===== config.mk =====
export PLATFORM = asap7
export DESIGN_NAME = pc_sequencer_flat
export DESIGN_NICKNAME = d
export VERILOG_FILES = /design/src/rtl/pc_sequencer_pkg.sv /design/src/rtl/pc_sequencer_if.sv /design/src/rtl/pc_next_mux.sv /design/src/rtl/pc_sequencer.sv /design/src/flat_wrapper.sv
export SDC_FILE = /design/constraint.sdc
export NUM_CORES = 1
export LEC_CHECK = 0
export BUFFER_PORTS_ARGS = -buffer_cell BUFx2_ASAP7_75t_R
export CAP_MARGIN = 20
export CORE_UTILIZATION = 48
export CORNER = TC
export CTS_CLUSTER_SIZE = 25
export DETAILED_ROUTE_END_ITERATION = 12
export GPL_TIMING_DRIVEN = 0
export PLACE_DENSITY_LB_ADDON = 0.2
export SLEW_MARGIN = 30
export SYNTH_ARGS = -nofsm -noshare
export SYNTH_HDL_FRONTEND = slang
export SYNTH_SLANG_ARGS = --single-unit

===== constraint.sdc =====
# times in ps, capacitances in fF
create_clock -name clk -period 280 [get_ports clk]
set_input_delay 56 -clock clk [delete_from_list [all_inputs] [get_ports clk]]
set_output_delay 56 -clock clk [all_outputs]
set_load 10 [all_outputs]

===== src/rtl/pc_sequencer_pkg.sv =====
// Shared types for the PC sequencer: FSM states, redirect-source codes and
// the select bundle produced by the next-PC mux.
package pc_sequencer_pkg;

    localparam logic [31:0] RESET_VECTOR_DEF = 32'h0000_0000;
    localparam logic [31:0] TRAP_VECTOR_DEF  = 32'h0000_0100;

    typedef enum logic [1:0] {
        ST_BOOT = 2'd0,
        ST_RUN  = 2'd1,
        ST_PEND = 2'd2
    } state_e;

    typedef enum logic [2:0] {
        SRC_SEQ  = 3'd0,
        SRC_BR   = 3'd1,
        SRC_JAL  = 3'd2,
        SRC_JALR = 3'd3,
        SRC_TRAP = 3'd4
    } src_e;

    typedef struct packed {
        logic [31:0] tgt;
        src_e        src;
    } sel_t;

    function automatic logic misaligned(input logic [31:0] a);
        return a[1:0] != 2'b00;
    endfunction

endpackage


===== src/rtl/pc_sequencer_if.sv =====
// Fetch/redirect bundle between hazard+branch logic, the PC sequencer and imem.
interface pc_sequencer_if;
    logic        stall;
    logic        branch_taken;
    logic        jal;
    logic        jalr;
    logic        trap;
    logic [31:0] pc_imm;
    logic [31:0] pc_add4;
    logic [31:0] jalr_target;
    logic        fetch_ready;
    logic [31:0] pc;
    logic        fetch_valid;
    logic        flush;
    logic        misalign_exc;

    modport master (
        input  stall, branch_taken, jal, jalr, trap,
        input  pc_imm, pc_add4, jalr_target, fetch_ready,
        output pc, fetch_valid, flush, misalign_exc
    );

    modport slave (
        output stall, branch_taken, jal, jalr, trap,
        output pc_imm, pc_add4, jalr_target, fetch_ready,
        input  pc, fetch_valid, flush, misalign_exc
    );
endinterface


===== src/rtl/pc_next_mux.sv =====
// Priority select of the next PC: trap > jalr > jal > branch > sequential.
module pc_next_mux
    import pc_sequencer_pkg::*;
#(
    parameter logic [31:0] TRAP_VECTOR = TRAP_VECTOR_DEF
) (
    input  logic        branch_taken_i,
    input  logic        jal_i,
    input  logic        jalr_i,
    input  logic        trap_i,
    input  logic [31:0] pc_imm_i,
    input  logic [31:0] pc_add4_i,
    input  logic [31:0] jalr_target_i,
    output sel_t        sel_o
);

    always_comb begin
        sel_o.tgt = pc_add4_i;
        sel_o.src = SRC_SEQ;
        if (trap_i) begin
            sel_o.tgt = TRAP_VECTOR;
            sel_o.src = SRC_TRAP;
        end else if (jalr_i) begin
            sel_o.tgt = {jalr_target_i[31:1], 1'b0};
            sel_o.src = SRC_JALR;
        end else if (jal_i) begin
            sel_o.tgt = pc_imm_i;
            sel_o.src = SRC_JAL;
        end else if (branch_taken_i) begin
            sel_o.tgt = pc_imm_i;
            sel_o.src = SRC_BR;
        end
    end

endmodule


===== src/rtl/pc_sequencer.sv =====
// Program counter register and fetch sequencer with a one-entry redirect queue.
// Build option: PC_MISALIGN_CHECK_EN redirects misaligned targets to TRAP_VECTOR.
module pc_sequencer
    import pc_sequencer_pkg::*;
#(
    parameter logic [31:0] RESET_VECTOR = RESET_VECTOR_DEF,
    parameter logic [31:0] TRAP_VECTOR  = TRAP_VECTOR_DEF
) (
    input  logic           clk,
    input  logic           rst,
    pc_sequencer_if.master bus
);

    state_e      state_q, state_d;
    logic [31:0] pc_q, pc_d;
    logic [31:0] redir_pc_q, redir_pc_d;
    logic        redir_trap_q, redir_trap_d;
    logic        flush_q, flush_d;
    logic        mis_q, mis_d;
    sel_t        sel;
    logic        adv, redir, is_trap, pend_upd, load_redir;
    logic [31:0] load_tgt;

    pc_next_mux #(.TRAP_VECTOR(TRAP_VECTOR)) u_mux (
        .branch_taken_i (bus.branch_taken),
        .jal_i          (bus.jal),
        .jalr_i         (bus.jalr),
        .trap_i         (bus.trap),
        .pc_imm_i       (bus.pc_imm),
        .pc_add4_i      (bus.pc_add4),
        .jalr_target_i  (bus.jalr_target),
        .sel_o          (sel)
    );

    assign redir   = (sel.src != SRC_SEQ);
    assign is_trap = (sel.src == SRC_TRAP);
    assign adv     = bus.fetch_valid & bus.fetch_ready & ~bus.stall;
    // A queued trap is sticky: only another trap may replace it.
    assign pend_upd = redir & ~(redir_trap_q & ~is_trap);

    always_comb begin
        state_d      = state_q;
        pc_d         = pc_q;
        redir_pc_d   = redir_pc_q;
        redir_trap_d = redir_trap_q;
        flush_d      = 1'b0;
        mis_d        = 1'b0;
        load_redir   = 1'b0;
        load_tgt     = sel.tgt;
        case (state_q)
            ST_BOOT: state_d = ST_RUN;
            ST_RUN: begin
                if (adv) begin
                    if (redir) load_redir = 1'b1;
                    else       pc_d       = sel.tgt;
                end else if (redir) begin
                    redir_pc_d   = sel.tgt;
                    redir_trap_d = is_trap;
                    state_d      = ST_PEND;
                end
            end
            ST_PEND: begin
                if (pend_upd) begin
                    redir_pc_d   = sel.tgt;
                    redir_trap_d = is_trap;
                end
                if (adv) begin
                    load_redir   = 1'b1;
                    load_tgt     = pend_upd ? sel.tgt : redir_pc_q;
                    redir_trap_d = 1'b0;
                    state_d      = ST_RUN;
                end
            end
            default: state_d = ST_BOOT;
        endcase

        if (load_redir) begin
            flush_d = 1'b1;
`ifdef PC_MISALIGN_CHECK_EN
            if (misaligned(load_tgt)) begin
                pc_d  = TRAP_VECTOR;
                mis_d = 1'b1;
            end else begin
                pc_d = load_tgt;
            end
`else
            pc_d = load_tgt;
`endif
        end
    end

    always_ff @(posedge clk) begin
        if (rst) begin
            state_q      <= ST_BOOT;
            pc_q         <= RESET_VECTOR;
            redir_pc_q   <= RESET_VECTOR;
            redir_trap_q <= 1'b0;
            flush_q      <= 1'b0;
            mis_q        <= 1'b0;
        end else begin
            state_q      <= state_d;
            pc_q         <= pc_d;
            redir_pc_q   <= redir_pc_d;
            redir_trap_q <= redir_trap_d;
            flush_q      <= flush_d;
            mis_q        <= mis_d;
        end
    end

    assign bus.pc          = pc_q;
    assign bus.fetch_valid = (state_q != ST_BOOT);
    assign bus.flush       = flush_q;
`ifdef PC_MISALIGN_CHECK_EN
    assign bus.misalign_exc = mis_q;
`else
    assign bus.misalign_exc = 1'b0;
`endif

endmodule


===== src/flat_wrapper.sv =====
// flat-port wrapper written by rule: the top's interface ports become plain ports
module pc_sequencer_flat import pc_sequencer_pkg::*;
#(
    parameter logic [31:0] RESET_VECTOR = RESET_VECTOR_DEF,
    parameter logic [31:0] TRAP_VECTOR  = TRAP_VECTOR_DEF
)
  (clk, rst, bus_stall, bus_branch_taken, bus_jal, bus_jalr, bus_trap, bus_pc_imm, bus_pc_add4, bus_jalr_target, bus_fetch_ready, bus_pc, bus_fetch_valid, bus_flush, bus_misalign_exc);
  pc_sequencer_if bus_i ();
  input  logic clk;
  input  logic rst;
  input wire logic [$bits(bus_i.stall)-1:0] bus_stall;
  input wire logic [$bits(bus_i.branch_taken)-1:0] bus_branch_taken;
  input wire logic [$bits(bus_i.jal)-1:0] bus_jal;
  input wire logic [$bits(bus_i.jalr)-1:0] bus_jalr;
  input wire logic [$bits(bus_i.trap)-1:0] bus_trap;
  input wire logic [$bits(bus_i.pc_imm)-1:0] bus_pc_imm;
  input wire logic [$bits(bus_i.pc_add4)-1:0] bus_pc_add4;
  input wire logic [$bits(bus_i.jalr_target)-1:0] bus_jalr_target;
  input wire logic [$bits(bus_i.fetch_ready)-1:0] bus_fetch_ready;
  output wire logic [$bits(bus_i.pc)-1:0] bus_pc;
  output wire logic [$bits(bus_i.fetch_valid)-1:0] bus_fetch_valid;
  output wire logic [$bits(bus_i.flush)-1:0] bus_flush;
  output wire logic [$bits(bus_i.misalign_exc)-1:0] bus_misalign_exc;
  assign bus_i.stall = bus_stall;
  assign bus_i.branch_taken = bus_branch_taken;
  assign bus_i.jal = bus_jal;
  assign bus_i.jalr = bus_jalr;
  assign bus_i.trap = bus_trap;
  assign bus_i.pc_imm = bus_pc_imm;
  assign bus_i.pc_add4 = bus_pc_add4;
  assign bus_i.jalr_target = bus_jalr_target;
  assign bus_i.fetch_ready = bus_fetch_ready;
  assign bus_pc = bus_i.pc;
  assign bus_fetch_valid = bus_i.fetch_valid;
  assign bus_flush = bus_i.flush;
  assign bus_misalign_exc = bus_i.misalign_exc;
  pc_sequencer #(.RESET_VECTOR(RESET_VECTOR), .TRAP_VECTOR(TRAP_VECTOR)) u_core (.clk(clk), .rst(rst), .bus(bus_i));
endmodule

==> run_results.csv, run 1 <==
group,metric,value,unit
die,die_w,13.0,um
power,power_frac_seq,42.1,%
placement,placed_cell_area,70.7,um2
power,comb_power_share,28.8,%
critical_path,end_kind,"flop",
logic_synthesis,synthFlopType,"DFFHQNx1",
min_path,holdCritPathClass,"in -> reg",
route,dr.first_iter.drc_count,80,
power,sw_frac_of_total,32.3,%
route,wl_per_cell,2.10,um
sta,final.min_clock_period,271,ps
critical_path,path_cells,"BUFx2 > XNOR2x2 > OR3x1 > BUFx2 > BUFx2 > AOI211x1",
sta,timing.clock.skew,4.07,ps
route,dr.pass1.iters,4,
critical_path,cp_slowest_stage_delay,52,ps
die,die_area,170,um2
cts,cts.sinks,68,
critical_path,critPathMaxFanout,10,
sta,finalCritPeriodShare,96.7,%
layout,drive_gt1_share,49.8,%
logic_synthesis,ys_ff_latch,68,
power,power_density,10800,mW/mm2
logic_synthesis,ys_top_cells_by_count,"68 x DFFHQNx1, 60 x OA21x2, 42 x INVx1",
power,power.internal,0.534,mW
cts,clock_latency,63,ps
die,core_area,118,um2
power,fin_total_pwr,0.789,mW
layout,nets,697,
global_route,grt_pass1_wl,2.26,mm
layout,fillCellCount,658,
logic_synthesis,synth.yosys.warnings,1,
power,clkPwrFrac,29.1,%
global_route,use_m4,4.88,%
logic_synthesis,synth.most_common_cell,"DFFHQNx1",
logic_synthesis,synth_cells,446,
layout,syn_to_final_growth,24.6,%
critical_path,cp_slowest_cell,"DFFHQNx1",
die,row_count,40,
layout,antenna-diode-count,0,
sta,totalNegativeSetupSlack,0,ps
critical_path,reg2reg_from,"u_core.state_q[1]",
sta,tightest_slew,71.8,ps
cts,cts-root-buf,"BUFx4",
layout,design_area,72.8,um2
cts,cts_tree,"done",
sta,max_freq,3690,MHz
critical_path,critPathLaunch,"u_core.state_q[1]",
cts,numCtsBuffers,9,
power,switchingPower,0.255,mW
logic_synthesis,synth_top_cell_by_area,"DFFHQNx1",
power,p_leak,63.3,nW
global_route,grt_overflow,0,
logic_synthesis,syn_area_per_cell,0.131,um2
cts,cts.path.max_buffers,2,
job,cap_violations,0,
min_path,hp-start,"bus_jalr_target[30]",
global_route,m3_usage,19.7,%
power,ir_worst_vdd,6.96,mV
route,route.vias.total,4871,
logic_synthesis,async_flop_share,0,%
logic_synthesis,synth.distinct_cells,32,
die,initial_core_util,49.4,%
layout,area.sequential,19.8,um2
critical_path,arrival,320,ps
sta,final-setup-viol-count,0,
layout,multi_input_area,32.8,um2
placement,io_buffers,135,
logic_synthesis,syn_area,58.4,um2
global_route,use_m2,23.9,%
layout,final_core_util,61.5,%
critical_path,cp_num_buf_inv,3,
cts,h-tree-depth,3,
die,io_pins,139,
critical_path,reg2reg_setup_slack,9,ps
sta,slew_headroom,77.6,%
global_route,grt_max_degree,13,
global_route,top_usage_layer,"M2",
placement,dp_hpwl,1.13,mm
logic_synthesis,synthesis.nets,550,
critical_path,required,329,ps
route,via_per_inst,7.18,
sta,finalMaxSlewViolations,0,
cts,clk_pin_slew,23,ps
global_route,grt_pass1_vias,4700,
critical_path,cpMostUsedCell,"BUFx2",
logic_synthesis,synth_top_area_share,33.9,%
critical_path,cp-start-kind,"flop",
outcome,status,"finished clean",
placement,globalplace.congestion,0.557,
sta,hold_viol,0,
logic_synthesis,yosysSeqAreaShare,33.9,%
critical_path,setup.worst_path.class,"reg -> reg",
route,postRouteAntennaNets,0,
global_route,grt_usage,10.5,%
die,die_h,13.0,um
sta,rsz0062_at_grt,"no",
critical_path,crit_family,"buffers and inverters",
route,drc,0,
logic_synthesis,yosys-top-cells-area,"DFFHQNx1 34%, OA21x2 10%, AOI211x1 6.9%",
route,wirelength,1.42,mm
metrics by stage:
step	hold WS, ps	setup WS [ps]	std cells
5_1_grt	13.5	0.254	678
4_1_cts	14.9	6.16	678
6_report	15.8	9.28	678
3_5_place_dp	51.3	-38.4	661
3_3_place_gp	50.7	-37.8	661
2_1_floorplan	49.7	-0.729	446
kinds of logic (layout without fill, tap and decap cells):
group,count (synthesis),in the layout,synth area share [%]
AO/OA/AOI/OAI,226,226,45.8
buffers and inverters,85,237,9.78
flip-flops,68,68,33.9
AND/OR/NAND/NOR,65,65,10.1
other,1,1,0.0749
XOR/XNOR,1,1,0.274
routing by layer:
layer  routed length (um)  share of wire [%]
M2                    536                 38
M3                    642                 45
M4                    179                 13
M5                     64                4.5
M6                      1              0.070
M7                      0                  0
layout make-up:
| cell class | count | share of cell area [%] |
|---|---|---|
| plain buffers | 43 | 5.49 |
| clock buffers | 13 | 2.34 |
| clock inverters | 3 | 0.400 |
| inverters | 42 | 2.52 |
| multi-input cells | 292 | 45.1 |
| flip-flops and latches | 68 | 27.2 |
| well taps | 80 | 3.20 |
| tie cells | 1 | 0.0601 |
| repair buffers | 136 | 13.6 |
timing repair:
action                     in CTS  in global routing
hold buffers                    0                  0
gates cloned                    0                  0
setup endpoints to repair      23                 22
gates resized for setup         1                  3
setup buffers                   1                  0
sequential cells by signal (all words and copies together) (netlist names):
name and flops:
u_core.bus.flush 1, u_core.bus.pc 32, u_core.redir_pc_q 32, u_core.redir_trap_q 1, u_core.state_q 2
worst min-delay path, cell delays in order:
cell     delay (ps)
BUFx2            17
AOI21x1          12
OAI22x1           9
power by group through the flow:
stage / sequential [mW] / clock (mW) / combinational (mW)
final: 0.332 / 0.229 / 0.227
after detailed placement: 0.345 / 0 / 0.226
after global routing: 0.334 / 0.239 / 0.237
after floorplan: 0.344 / 0 / 0.174
after CTS: 0.333 / 0.230 / 0.228
after global placement: 0.345 / 0 / 0.224
final timing paths:
check                           cells after the start                     to
worst max register to register                      6      u_core.bus.pc[14]
worst max-delay path                                6      u_core.bus.pc[14]
worst min-delay path                                3  u_core.redir_pc_q[30]
worst min register to register                      1  u_core.redir_pc_q[19]
layout by cell type (no fill, tap or decap), types with 9 or more instances in the layout:
cell,count
OA211x2,31
AOI211x1,23
OA21x2,60
INVx1,42
OAI22x1,26
DFFHQNx1,68
BUFx4,9
NAND2x1,15
AO21x1,39
BUFx2,165
OR3x1,30
OAI21x1,25
Power figures use the tool's default switching activity.
==> run 2, diff against run 1 <==
Settings changed: CORE_UTILIZATION 48 to 57, HOLD_SLACK_MARGIN set to 8.0.
Clock period 280 ps to 330 ps, I/O delays scaled along.
==> run 2 against run 1 <==
Clock skew rose by 2.2 ps. Critical path depth grew 1. Largest cell class unchanged. Sequential power decreased by 15%. Fmax is 8.6% lower. Clock-buffer cell count rose by 1. Core utilization up 11 points. Die area is 13% lower. Global-route usage grew 1.1 points. Register-to-register slack better by 24 ps. Via count down 0.68%. Sequential share of layout area grew 0.055 points. First-iteration DRC count is 13% higher.
==> run_results.csv, run 2 (synthesized netlist as in run 1, its figures left out) <==
group,metric,value,unit
cts,cts-root-buf,"BUFx2",
critical_path,cp_slowest_stage_delay,71,ps
critical_path,path_cells,"INVx1 > OR4x1 > BUFx2 > NOR2x1 > BUFx2 > OA211x2 > AOI211x1",
critical_path,arrival,347,ps
sta,final-setup-viol-count,0,
sta,finalCritPeriodShare,89.8,%
placement,globalplace.congestion,0.566,
layout,antenna-diode-count,0,
power,power_density,9440,mW/mm2
placement,placed_cell_area,70.4,um2
layout,syn_to_final_growth,24.4,%
layout,nets,696,
die,initial_core_util,57.9,%
layout,area.sequential,19.8,um2
placement,io_buffers,135,
power,ir_worst_vdd,4.55,mV
die,die_area,147,um2
global_route,grt_usage,11.6,%
critical_path,cp-start-kind,"flop",
min_path,holdCritPathClass,"in -> reg",
critical_path,cp_num_buf_inv,3,
layout,fillCellCount,572,
global_route,grt_pass1_vias,4707,
global_route,grt_pass1_wl,2.21,mm
cts,numCtsBuffers,9,
layout,final_common_cell,"BUFx2",
route,dr.first_iter.drc_count,90,
sta,slew_headroom,76.7,%
sta,finalMaxSlewViolations,0,
sta,timing.clock.skew,6.23,ps
route,dr.pass1.iters,3,
route,drc,0,
die,io_pins,139,
critical_path,cp_slowest_cell,"DFFHQNx1",
route,wl_per_cell,2.07,um
cts,cts.path.max_buffers,2,
outcome,status,"finished clean",
placement,dp_hpwl,1.10,mm
sta,final.min_clock_period,296,ps
layout,final_cell_mix,"178 x BUFx2, 68 x DFFHQNx1, 60 x OA21x2",
sta,totalNegativeSetupSlack,0,ps
route,postRouteAntennaNets,0,
route,via_per_inst,7.21,
die,core_area,101,um2
global_route,grt_overflow,0,
cts,postCtsSetupBuffers,0,
cts,h-tree-depth,3,
job,cap_violations,0,
cts,clk_pin_slew,37,ps
global_route,grt_max_degree,13,
sta,max_freq,3380,MHz
critical_path,required,380,ps
cts,cts_tree,"done",
die,die_w,12.1,um
cts,clock_latency,66,ps
layout,multi_input_area,32.8,um2
layout,final_core_util,72.0,%
critical_path,crit_family,"buffers and inverters",
cts,postCtsHoldBufs,0,
route,wirelength,1.39,mm
layout,drive_gt1_share,49.7,%
route,route.vias.total,4838,
sta,rsz0062_at_grt,"no",
cts,cts.sinks,68,
critical_path,cpMostUsedCell,"BUFx2",
sta,tightest_slew,74.4,ps
cts,cts_resized,0,
critical_path,critPathMaxFanout,10,
sta,finalWorstSetupSlack,33.7,ps
die,die_h,12.1,um
power,p_leak,63.3,nW
placement,dp_worst_setup_slack,1.91,ps
die,row_count,37,
layout,design_area,72.7,um2
critical_path,setup.worst_path.class,"reg -> reg",
sta,hold_viol,0,
critical_path,end_kind,"flop",
run 2: cell types whose count changed in the layout (fill, tap and decap cells not counted):
cell / change
BUFx4f: -2
BUFx24: +1
BUFx6f: -1
BUFx3: -4
BUFx2: +13
BUFx4: -9
BUFx10: +2
INVx6: -1
run 2: path summary, 6_finish.rpt:
check / start / to / slack (ps) / depth (start not counted)
worst min-delay path: bus_jalr_target[24] / u_core.redir_pc_q[24] / 19 / 3
worst min register to register: u_core.redir_pc_q[7] / u_core.redir_pc_q[7] / 50 / 1
worst max register to register: u_core.state_q[0] / u_core.bus.pc[12] / 34 / 7
worst max-delay path: u_core.state_q[0] / u_core.bus.pc[12] / 34 / 7
run 2: layout make-up:
cell class                 count  share of cell area [%]
buffer                        43                    5.34
multi-input combinational    292                    45.2
sequential                    68                    27.3
clock buffer                  14                    2.83
inverter                      42                    2.53
tie                            1                  0.0602
timing repair buffer         135                    13.5
clock inverter                 2                   0.241
tap                           74                    2.97
run 2: metrics by stage:
step | cells | hold WS, ps | total power [mW]
after floorplan | 446 | 49.7 | 0.438
after global placement | 655 | 50.7 | 0.481
after detailed placement | 655 | 51.3 | 0.483
after CTS | 671 | 18.0 | 0.687
after global routing | 671 | 16.1 | 0.703
final | 671 | 19.2 | 0.686
run 2: report_power, final:
part / internal [mW] / total [mW] / switching [mW]
combinational: 0.0812 / 0.191 / 0.110
sequential: 0.270 / 0.282 / 0.0123
clock: 0.121 / 0.213 / 0.0921
total: 0.472 / 0.686 / 0.214
run 2: tightest hold or removal path: stages:
cell	delay (ps)
BUFx2	17
AOI21x1	12
OAI22x1	9
run 2: layer usage:
layer  wire length, um  up-vias  track usage (%)
M5                  57        0             3.67
M7                   0        -                0
M4                 204       71             5.75
M3                 627      329             21.6
M6                   0        0                0
M2                 500     2521             26.1
M1                   -     1917                -
==> run 3, diff against run 2 <==
Settings changed: GPL_TIMING_DRIVEN 0 to unset, SETUP_SLACK_MARGIN set to 20.0.
==> run 3 against run 2 <==
Setup slack worse by 3.2 ps. Hold slack better by 4.5 ps. Largest cell class unchanged. Clock power down 36%. First-iteration DRC count up 5.6%. Design area down 3.4%. Final cell count down 3.1%. Wire length down 3.6%. Sequential share of layout area up 0.96 points. Global-route usage down 0.34 points. Core utilization down 2.4 points.
==> run_results.csv, run 3 (synthesized netlist as in run 1, its figures left out) <==
group,metric,value,unit
outcome,status,"finished clean",
critical_path,reg2reg_setup_slack,30,ps
sta,final.min_clock_period,300,ps
critical_path,cp_slowest_stage_delay,68,ps
power,ir_worst_vdd,3.01,mV
sta,slew_headroom,65.5,%
route,dr.first_iter.drc_count,95,
critical_path,reg2reg_depth,7,
sta,rsz0062_at_grt,"no",
global_route,grt_pass1_vias,4570,
power,sw_frac_of_total,33.4,%
cts,cts_tree,"done",
min_path,holdCritPathClass,"in -> reg",
global_route,grt_pass1_wl,2.16,mm
cts,numCtsBuffers,9,
power,clkPwrFrac,22.6,%
cts,h-tree-depth,3,
sta,hold_viol,0,
critical_path,critical_path_depth,7,
route,wirelength,1.34,mm
critical_path,cp-start-kind,"flop",
cts,cts.path.max_buffers,2,
job,cap_violations,0,
die,die_h,12.1,um
power,comb_power_share,30.6,%
global_route,top_usage_layer,"M2",
die,core_area,101,um2
placement,globalplace.congestion,0.581,
sta,finalCritPeriodShare,90.8,%
layout,multi_input_area,32.8,um2
global_route,use_m4,5.89,%
layout,drive_gt1_share,47.9,%
sta,final-setup-viol-count,0,
global_route,m3_usage,21.2,%
min_path,min_path_cells,3,
power,p_leak,59.5,nW
layout,fillCellCount,561,
sta,timing.clock.skew,5.66,ps
layout,final_common_cell,"BUFx2",
cts,cts-root-buf,"BUFx2",
cts,cts.sinks,68,
layout,area.sequential,19.8,um2
route,via_per_inst,7.21,
route,route.vias.total,4684,
global_route,grt_max_degree,33,
global_route,grt_overflow,0,
critical_path,cp_num_buf_inv,3,
placement,io_buffers,136,
power,switchingPower,0.202,mW
sta,tightest_slew,110,ps
layout,antenna-diode-count,0,
layout,final_cell_mix,"146 x BUFx2, 68 x DFFHQNx1, 60 x OA21x2",
route,postRouteAntennaNets,0,
layout,final_core_util,69.6,%
critical_path,critPathMaxFanout,25,
critical_path,path_cells,"INVx1 > OR4x1 > BUFx6f > NOR2x1 > BUFx3 > OA211x2 > AOI211x1",
route,wl_m4,197,um
placement,dp_hpwl,1.03,mm
route,drc,0,
cts,clock_latency,64,ps
die,die_w,12.1,um
sta,hold_slack,23.7,ps
critical_path,arrival,347,ps
sta,finalMaxSlewViolations,0,
global_route,use_m2,25.0,%
power,power.internal,0.402,mW
critical_path,setup.worst_path.class,"reg -> reg",
cts,clk_pin_slew,32,ps
layout,syn_to_final_growth,20.1,%
route,wl_m2,484,um
power,power_frac_seq,46.8,%
die,io_pins,139,
route,m3_length,606,um
sta,max_freq,3340,MHz
global_route,grt_usage,11.2,%
route,wl_per_cell,2.06,um
die,initial_core_util,57.9,%
critical_path,end_kind,"flop",
route,dr.pass1.iters,4,
critical_path,cp_slowest_cell,"DFFHQNx1",
die,die_area,147,um2
power,power_density,8610,mW/mm2
critical_path,required,378,ps
critical_path,crit_family,"buffers and inverters",
die,row_count,37,
layout,nets,677,
-- run 3: cell types whose count changed in the layout (fill, tap and decap cells not counted), sizes merged --
cell / delta
BUF: -20
INV: -1
-- run 3: tightest hold or removal path, cell delays in order --
cell     delay [ps]
BUFx2            17
AOI21x1          12
OAI22x1           9
-- run 3: repair_timing --
item | 4_1_cts | 5_1_grt
hold endpoints to repair | 0 | 0
hold buffers | 0 | 0
setup buffers | 0 | 1
setup endpoints to repair | 0 | 2
gates resized for setup | 0 | 1
-- run 3: cell type report --
class,count,share of cell area [%]
multi-input combinational,292,46.8
sequential,68,28.2
timing repair buffer,159,17.4
tap,74,3.07
inverter,42,2.62
clock buffer,13,1.66
clock inverter,1,0.104
tie,1,0.0623
-- run 3: final timing paths --
kind,start,endpoint
hold / removal,bus_jalr_target[30],u_core.redir_pc_q[30]
setup / recovery,u_core.state_q[0],u_core.bus.pc[9]
setup reg to reg,u_core.state_q[0],u_core.bus.pc[9]
hold reg to reg,u_core.redir_pc_q[16],u_core.redir_pc_q[16]
-- run 3: metal layers --
| metal | up-vias | share of wire (%) |
|---|---|---|
| M5 | 0 | 3.8 |
| M2 | 2414 | 36 |
| M1 | 1877 | - |
| M7 | - | 0 |
| M6 | 0 | 0 |
| M4 | 72 | 15 |
| M3 | 321 | 45 |
-- run 3: power groups by stage --
stage / combinational, mW / clock (mW) / sequential, mW
after floorplan: 0.147 / 0 / 0.291
after global placement: 0.182 / 0 / 0.294
after detailed placement: 0.184 / 0 / 0.294
after CTS: 0.185 / 0.137 / 0.283
after global routing: 0.192 / 0.145 / 0.284
final: 0.185 / 0.137 / 0.283
-- run 3: through the flow --
stage	setup WS, ps	total power, mW	instance area [um2]	setup TNS [ps]	instances
after floorplan	33.0	0.438	58.4	0	446
after detailed placement	-4.67	0.478	68.8	-64.1	635
after global routing	21.8	0.622	70.2	0	650
after global placement	-1.79	0.476	68.8	-9.41	635
final	30.5	0.604	70.2	0	650
after CTS	29.1	0.605	70.1	0	649
